`src/rtl/tree_walker.sv`:
```
// rtl/tree_walker.sv - table-driven binary decision-tree classifier, one node per clock
// Optional TREE_WALKER_STATS_EN adds saturating result/error handshake counters.

module tree_walker #(
    parameter int  N_FEAT    = 51,
    parameter int  N_NODES   = 64,
    parameter int  CLASS_W   = 2,
    parameter int  MAX_DEPTH = 16,
    localparam int FIDX_W    = $clog2(N_FEAT),
    localparam int ADDR_W    = $clog2(N_NODES),
    localparam int DEPTH_W   = $clog2(MAX_DEPTH + 1),
    localparam int NODE_W    = 1 + FIDX_W + 2 * ADDR_W
) (
    input  logic               clk,
    input  logic               rst,
    input  logic               cfg_we,
    input  logic [ADDR_W-1:0]  cfg_addr,
    input  logic [NODE_W-1:0]  cfg_data,
    input  logic               in_valid,
    output logic               in_ready,
    input  logic [N_FEAT-1:0]  in_feat,
    output logic               out_valid,
    input  logic               out_ready,
    output logic [CLASS_W-1:0] out_class,
    output logic [DEPTH_W-1:0] out_depth,
    output logic               out_err,
    output logic               busy
`ifdef TREE_WALKER_STATS_EN
    ,
    output logic [31:0]        stat_results,
    output logic [15:0]        stat_errors
`endif
);

    typedef enum logic [1:0] {IDLE, WALK, DONE} state_t;

    state_t             state_q, state_d;
    logic [NODE_W-1:0]  tbl_q [N_NODES];
    logic [N_FEAT-1:0]  feat_q, feat_d;
    logic [ADDR_W-1:0]  ptr_q, ptr_d;
    logic [DEPTH_W-1:0] depth_q, depth_d;
    logic [CLASS_W-1:0] class_q, class_d;
    logic               err_q, err_d;

    logic [NODE_W-1:0]  node;
    logic               node_leaf;
    logic [FIDX_W-1:0]  node_fidx;
    logic [ADDR_W-1:0]  node_hi, node_lo, child;
    logic               fidx_bad, child_bad, depth_max, feat_bit, fault, cfg_ok;

    assign node      = tbl_q[ptr_q];
    assign node_leaf = node[NODE_W-1];
    assign node_fidx = node[NODE_W-2 -: FIDX_W];
    assign node_hi   = node[2*ADDR_W-1 -: ADDR_W];
    assign node_lo   = node[ADDR_W-1:0];

    // Out-of-range feature index reads as 0 so the mux never selects past the vector.
    assign fidx_bad  = {1'b0, node_fidx} >= (FIDX_W+1)'(N_FEAT);
    assign feat_bit  = fidx_bad ? 1'b0 : feat_q[node_fidx];
    assign child     = feat_bit ? node_hi : node_lo;
    assign child_bad = {1'b0, child} >= (ADDR_W+1)'(N_NODES);
    assign depth_max = depth_q == DEPTH_W'(MAX_DEPTH);
    assign fault     = fidx_bad | child_bad | depth_max;
    assign cfg_ok    = (state_q == IDLE) && cfg_we && ({1'b0, cfg_addr} < (ADDR_W+1)'(N_NODES));

    always_comb begin
        state_d = state_q;
        feat_d  = feat_q;
        ptr_d   = ptr_q;
        depth_d = depth_q;
        class_d = class_q;
        err_d   = err_q;
        case (state_q)
            IDLE: begin
                if (in_valid) begin
                    feat_d  = in_feat;
                    ptr_d   = '0;
                    depth_d = '0;
                    state_d = WALK;
                end
            end
            WALK: begin
                if (node_leaf) begin
                    class_d = node_lo[CLASS_W-1:0];
                    err_d   = 1'b0;
                    state_d = DONE;
                end else if (fault) begin
                    class_d = '0;
                    err_d   = 1'b1;
                    state_d = DONE;
                end else begin
                    ptr_d   = child;
                    depth_d = depth_q + 1'b1;
                end
            end
            DONE: begin
                if (out_ready) state_d = IDLE;
            end
            default: state_d = IDLE;
        endcase
    end

    always_ff @(posedge clk) begin
        if (rst) begin
            state_q <= IDLE;
            feat_q  <= '0;
            ptr_q   <= '0;
            depth_q <= '0;
            class_q <= '0;
            err_q   <= 1'b0;
            for (int i = 0; i < N_NODES; i++) tbl_q[i] <= {1'b1, (NODE_W-1)'(0)};
        end else begin
            state_q <= state_d;
            feat_q  <= feat_d;
            ptr_q   <= ptr_d;
            depth_q <= depth_d;
            class_q <= class_d;
            err_q   <= err_d;
            if (cfg_ok) tbl_q[cfg_addr] <= cfg_data;
        end
    end

    assign in_ready  = state_q == IDLE;
    assign out_valid = state_q == DONE;
    assign busy      = state_q != IDLE;
    assign out_class = class_q;
    assign out_depth = depth_q;
    assign out_err   = err_q;

`ifdef TREE_WALKER_STATS_EN
    logic [31:0] stat_results_q;
    logic [15:0] stat_errors_q;

    always_ff @(posedge clk) begin
        if (rst) begin
            stat_results_q <= '0;
            stat_errors_q  <= '0;
        end else if (state_q == DONE && out_ready) begin
            if (stat_results_q != '1) stat_results_q <= stat_results_q + 1'b1;
            if (err_q && stat_errors_q != '1) stat_errors_q <= stat_errors_q + 1'b1;
        end
    end

    assign stat_results = stat_results_q;
    assign stat_errors  = stat_errors_q;
`endif

endmodule

```
`config.mk`:
```
export PLATFORM = ihp-sg13g2
export DESIGN_NAME = tree_walker
export DESIGN_NICKNAME = d
export VERILOG_FILES = /design/src/rtl/tree_walker.sv
export SDC_FILE = /design/constraint.sdc
export NUM_CORES = 2
export LEC_CHECK = 0
export BUFFER_PORTS_ARGS = -buffer_cell sg13g2_buf_2
export CAP_MARGIN = 15
export CELL_PAD_IN_SITES_DETAIL_PLACEMENT = 0
export CELL_PAD_IN_SITES_GLOBAL_PLACEMENT = 1
export CORE_UTILIZATION = 46
export DETAILED_ROUTE_END_ITERATION = 16
export GPL_ROUTABILITY_DRIVEN = 0
export HOLD_SLACK_MARGIN = 0.05
export PLACE_DENSITY = 0.77
export SLEW_MARGIN = 20
export SYNTH_ARGS = -nofsm -noshare
export SYNTH_HDL_FRONTEND = slang
export SYNTH_SLANG_ARGS = --single-unit
```
`constraint.sdc`:
```
create_clock -name clk -period 3.8 [get_ports clk]
set_clock_uncertainty 0.15 [all_clocks]
set_input_delay 0.76 -clock clk [delete_from_list [all_inputs] [get_ports clk]]
set_output_delay 0.76 -clock clk [all_outputs]
set_load 0.02 [all_outputs]
```
==> results.md <==
* IO Port Bufs at 91
* Tot GR Track Use at 11.55%
* Fmax achieved at between 200 and 300 MHz
* TritonCTS clock tree: done
* Final Util at a little over half
* Tap Count at 0
* Initial antenna violation count at 7
* Largest net degree at the start of global routing at 17
* Post-Syn Instances at 6,346
* Final period util at 93.60%
* Die area at between 200,000 and 300,000 um^2
* Placed inst area at between 100,000 and 150,000 um^2
* Core footprint at around 260,000 um^2
* Clock transition at path regs at about 0.02 ns
* Req. time, crit path at 3.95 ns
* DR WL Metal4 at 8718 um
* DR iter-0 viols at between 2,000 and 3,000
* Final Power at 31.77 mW
* Nets at between 8,000 and 9,000
* HP Start: out_err
* Crit path launch type: flip-flop
* Final Hold Fails at 0
* Synth unique cells at 37
* Final WL at 269,700 um
* Share of layout cells above drive strength 1 at 5.082%
* Reg area at approximately 63,000 um^2
* Max Slew Vio Count at 0
* Wire per inst at ~33 um
* Worst-skew pair later-pin latency at around 0.45 ns
* Num CTS Buffers at roughly 210
* Post-Syn Area at roughly 120,000 um^2
* Initial Utilization at approximately 46%
* Die Ht at roughly 540 um
* Post-Syn Area per Cell at about 19 um^2
* Synthesis-to-layout area growth at 18.19%
* Post-route cell area at about 140,000 um^2
* Status: finished, violations left
* Crit-path slowest cell: nand4_1
* Grt total ovfl at 0
* Post-route insts no fill at roughly 8,200
* Clk root buf: buf_16
* Ports at 92
* Worst vdd ir at 11.82 mV
* Worst slew pin tran at 0.8199 ns
* DRC Markers at 0
* Area of the multi-input gates at 49,740 um^2
* CP delay by family, top: simple AND/OR/NAND/NOR gates
* Register area share after synthesis at roughly 53%
* Hold Crit Class: flip-flop to flip-flop
* Post-DP HPWL at 206,200 um
* Min Tclk post-route at 3.557 ns
* # setup viols final at 0
* Max-fanout violation count at 1
* CTS HTree Levels at 5
* Vias at ~49,000
* Max-Cap Viols at 0
* Chip width at approximately 540 um
* Metal3 wire len at about 120,000 um
* Vias in the first global route at roughly 50,000
* CTS Sinks at ~1,300
* WL Metal2 at 139,600 um
* PD cells at roughly 230 nW/um^2
* Routed Antenna Nets at 0
* Failing checks: max-fanout violations
* Fillers at 13,690
* R2R setup slack at ~0.24 ns
* Relative slew slack at ~67%
* CTS max path bufs at 4
* Critical path class: flip-flop to flip-flop
* # rows at between 100 and 150
* Vias per cell at ~6.0
* Number of warnings issued by yosys at 1
* 1st-pass router iterations at 5
* Main synth FF type: dfrbpq_1
* Unrepaired setup endpoints after global routing: false
* Worst EP arrival at around 3.7 ns
* Setup tns final at 0 ns
* Crit path capture type: flip-flop
* Critical Path Max Stage Delay at 0.42 ns
* Buffers and inverters on the worst path at 3
* Critical-path cell list: buf_1 -> nor2_1 -> a21oi_1 -> o21ai_1 -> nand4_1 -> buf_1 -> nand2_1 -> mux4_1 -> a22oi_1 -> and4_1 -> nand4_1 -> buf_2 -> mux2_1 -> a21o_1
* Pleak at between 8000 and 9000 nW
* Placed Cells at 8,008
* #FFs+latches synth at between 1,000 and 1,500
* Max FO, Critical Path at 7
* First-pass GRT wire length at around 390,000 um
## per-stage QoR
| step | hold WS, ns | setup WS (ns) |
|---|---|---|
| after global routing | 0.1565 | 0.0004095 |
| after detailed placement | 0.1383 | 0.03196 |
| after floorplan | 0.1255 | 1.329 |
| after CTS | 0.1460 | 0.009121 |
| final | 0.1412 | 0.2433 |
| after global placement | 0.1367 | 0.02670 |
## layout by cell type (no fill, tap or decap), types with 158 or more instances in the layout
master	netlist	routed
nand2_1	1146	1145
mux4_1	368	368
mux2_1	188	188
buf_2	91	177
dfrbpq_1	1289	1288
tiehi	1	1289
o21ai_1	1042	1042
buf_16	4	214
nand2b_1	1028	1028
nor2b_1	158	158
buf_1	551	861
## what timing repair did
action | 4_1_cts | 5_1_grt
endpoints found under the setup margin | 1 | 12
pin swaps | 0 | 4
setup buffers | 0 | 2
resized for setup | 1 | 2
hold buffers | 0 | 0
cloned | 0 | 0
## path summary, 6_finish.rpt
kind              end  cells past startpoint
max          ptr_q[2]                     14
min           out_err                      2
max reg2reg  ptr_q[2]                     14
min reg2reg   out_err                      2
## cell families after synthesis
family,Yosys count,synth area share [%]
simple gates,2566,17.79
flops,1289,53.18
compound gates,1213,9.369
buf+inv,718,4.937
mux,556,14.68
xor+xnor,3,0.03667
other cells,1,0.006112
## layout make-up
cell class / instances / share of cell area, %
tie: 1289 / 6.666
clock inverter: 1 / 0.003878
timing repair buffer: 1057 / 5.825
inverter: 37 / 0.1448
multi-input combinational: 4338 / 35.44
clock buffer: 214 / 6.917
antenna: 1 / 0.003878
sequential: 1289 / 45.00
## worst register-to-register path: cells and delay by family (launching register included)
| kind | cells | stage delay, ns |
|---|---|---|
| AO/OA/AOI/OAI | 4 | 0.52 |
| buffers and inverters | 3 | 0.58 |
| AND/OR/NAND/NOR | 5 | 1.46 |
| flip-flops | 1 | 0.26 |
| multiplexers | 2 | 0.46 |
## registers in the layout, indices dropped and copies added, names as in the netlist, named ones only
name	flops
tbl_q	1216
out_depth	5
out_class	2
state_q	2
feat_q	51
ptr_q	6
out_err	1
## synth_stat cells (9+ instances only)
library cell | instances | area share (%)
a21o_1 | 11 | 0.12
a21oi_1 | 133 | 1.0
a221oi_1 | 9 | 0.11
a22oi_1 | 18 | 0.16
and2_1 | 18 | 0.14
buf_1 | 551 | 3.4
buf_2 | 91 | 0.70
buf_4 | 19 | 0.23
buf_8 | 16 | 0.32
dfrbpq_1 | 1289 | 53
inv_1 | 36 | 0.17
mux2_1 | 188 | 2.9
mux4_1 | 368 | 12
nand2_1 | 1146 | 7.0
nand2b_1 | 1028 | 7.9
nor2_1 | 94 | 0.57
nor2b_1 | 158 | 1.2
nor3_1 | 77 | 0.59
o21ai_1 | 1042 | 8.0
or2_1 | 10 | 0.076
## power breakdown
part | total (mW) | internal (mW) | switching, mW
Sequential | 18.4 | 18.4 | 0.0331
Clock | 12.5 | 8.20 | 4.28
Combinational | 0.870 | 0.313 | 0.556
## layer usage
metal / track usage [%] / vias up / part of all wire [%]
Metal5: 0.006877 / - / 0.059
Metal4: 0.1634 / 10 / 3.2
Metal3: 18.95 / 1012 / 45
Metal2: 27.83 / 23060 / 52
Metal1: - / 25370 / -
(Power assumes the default switching activity.)
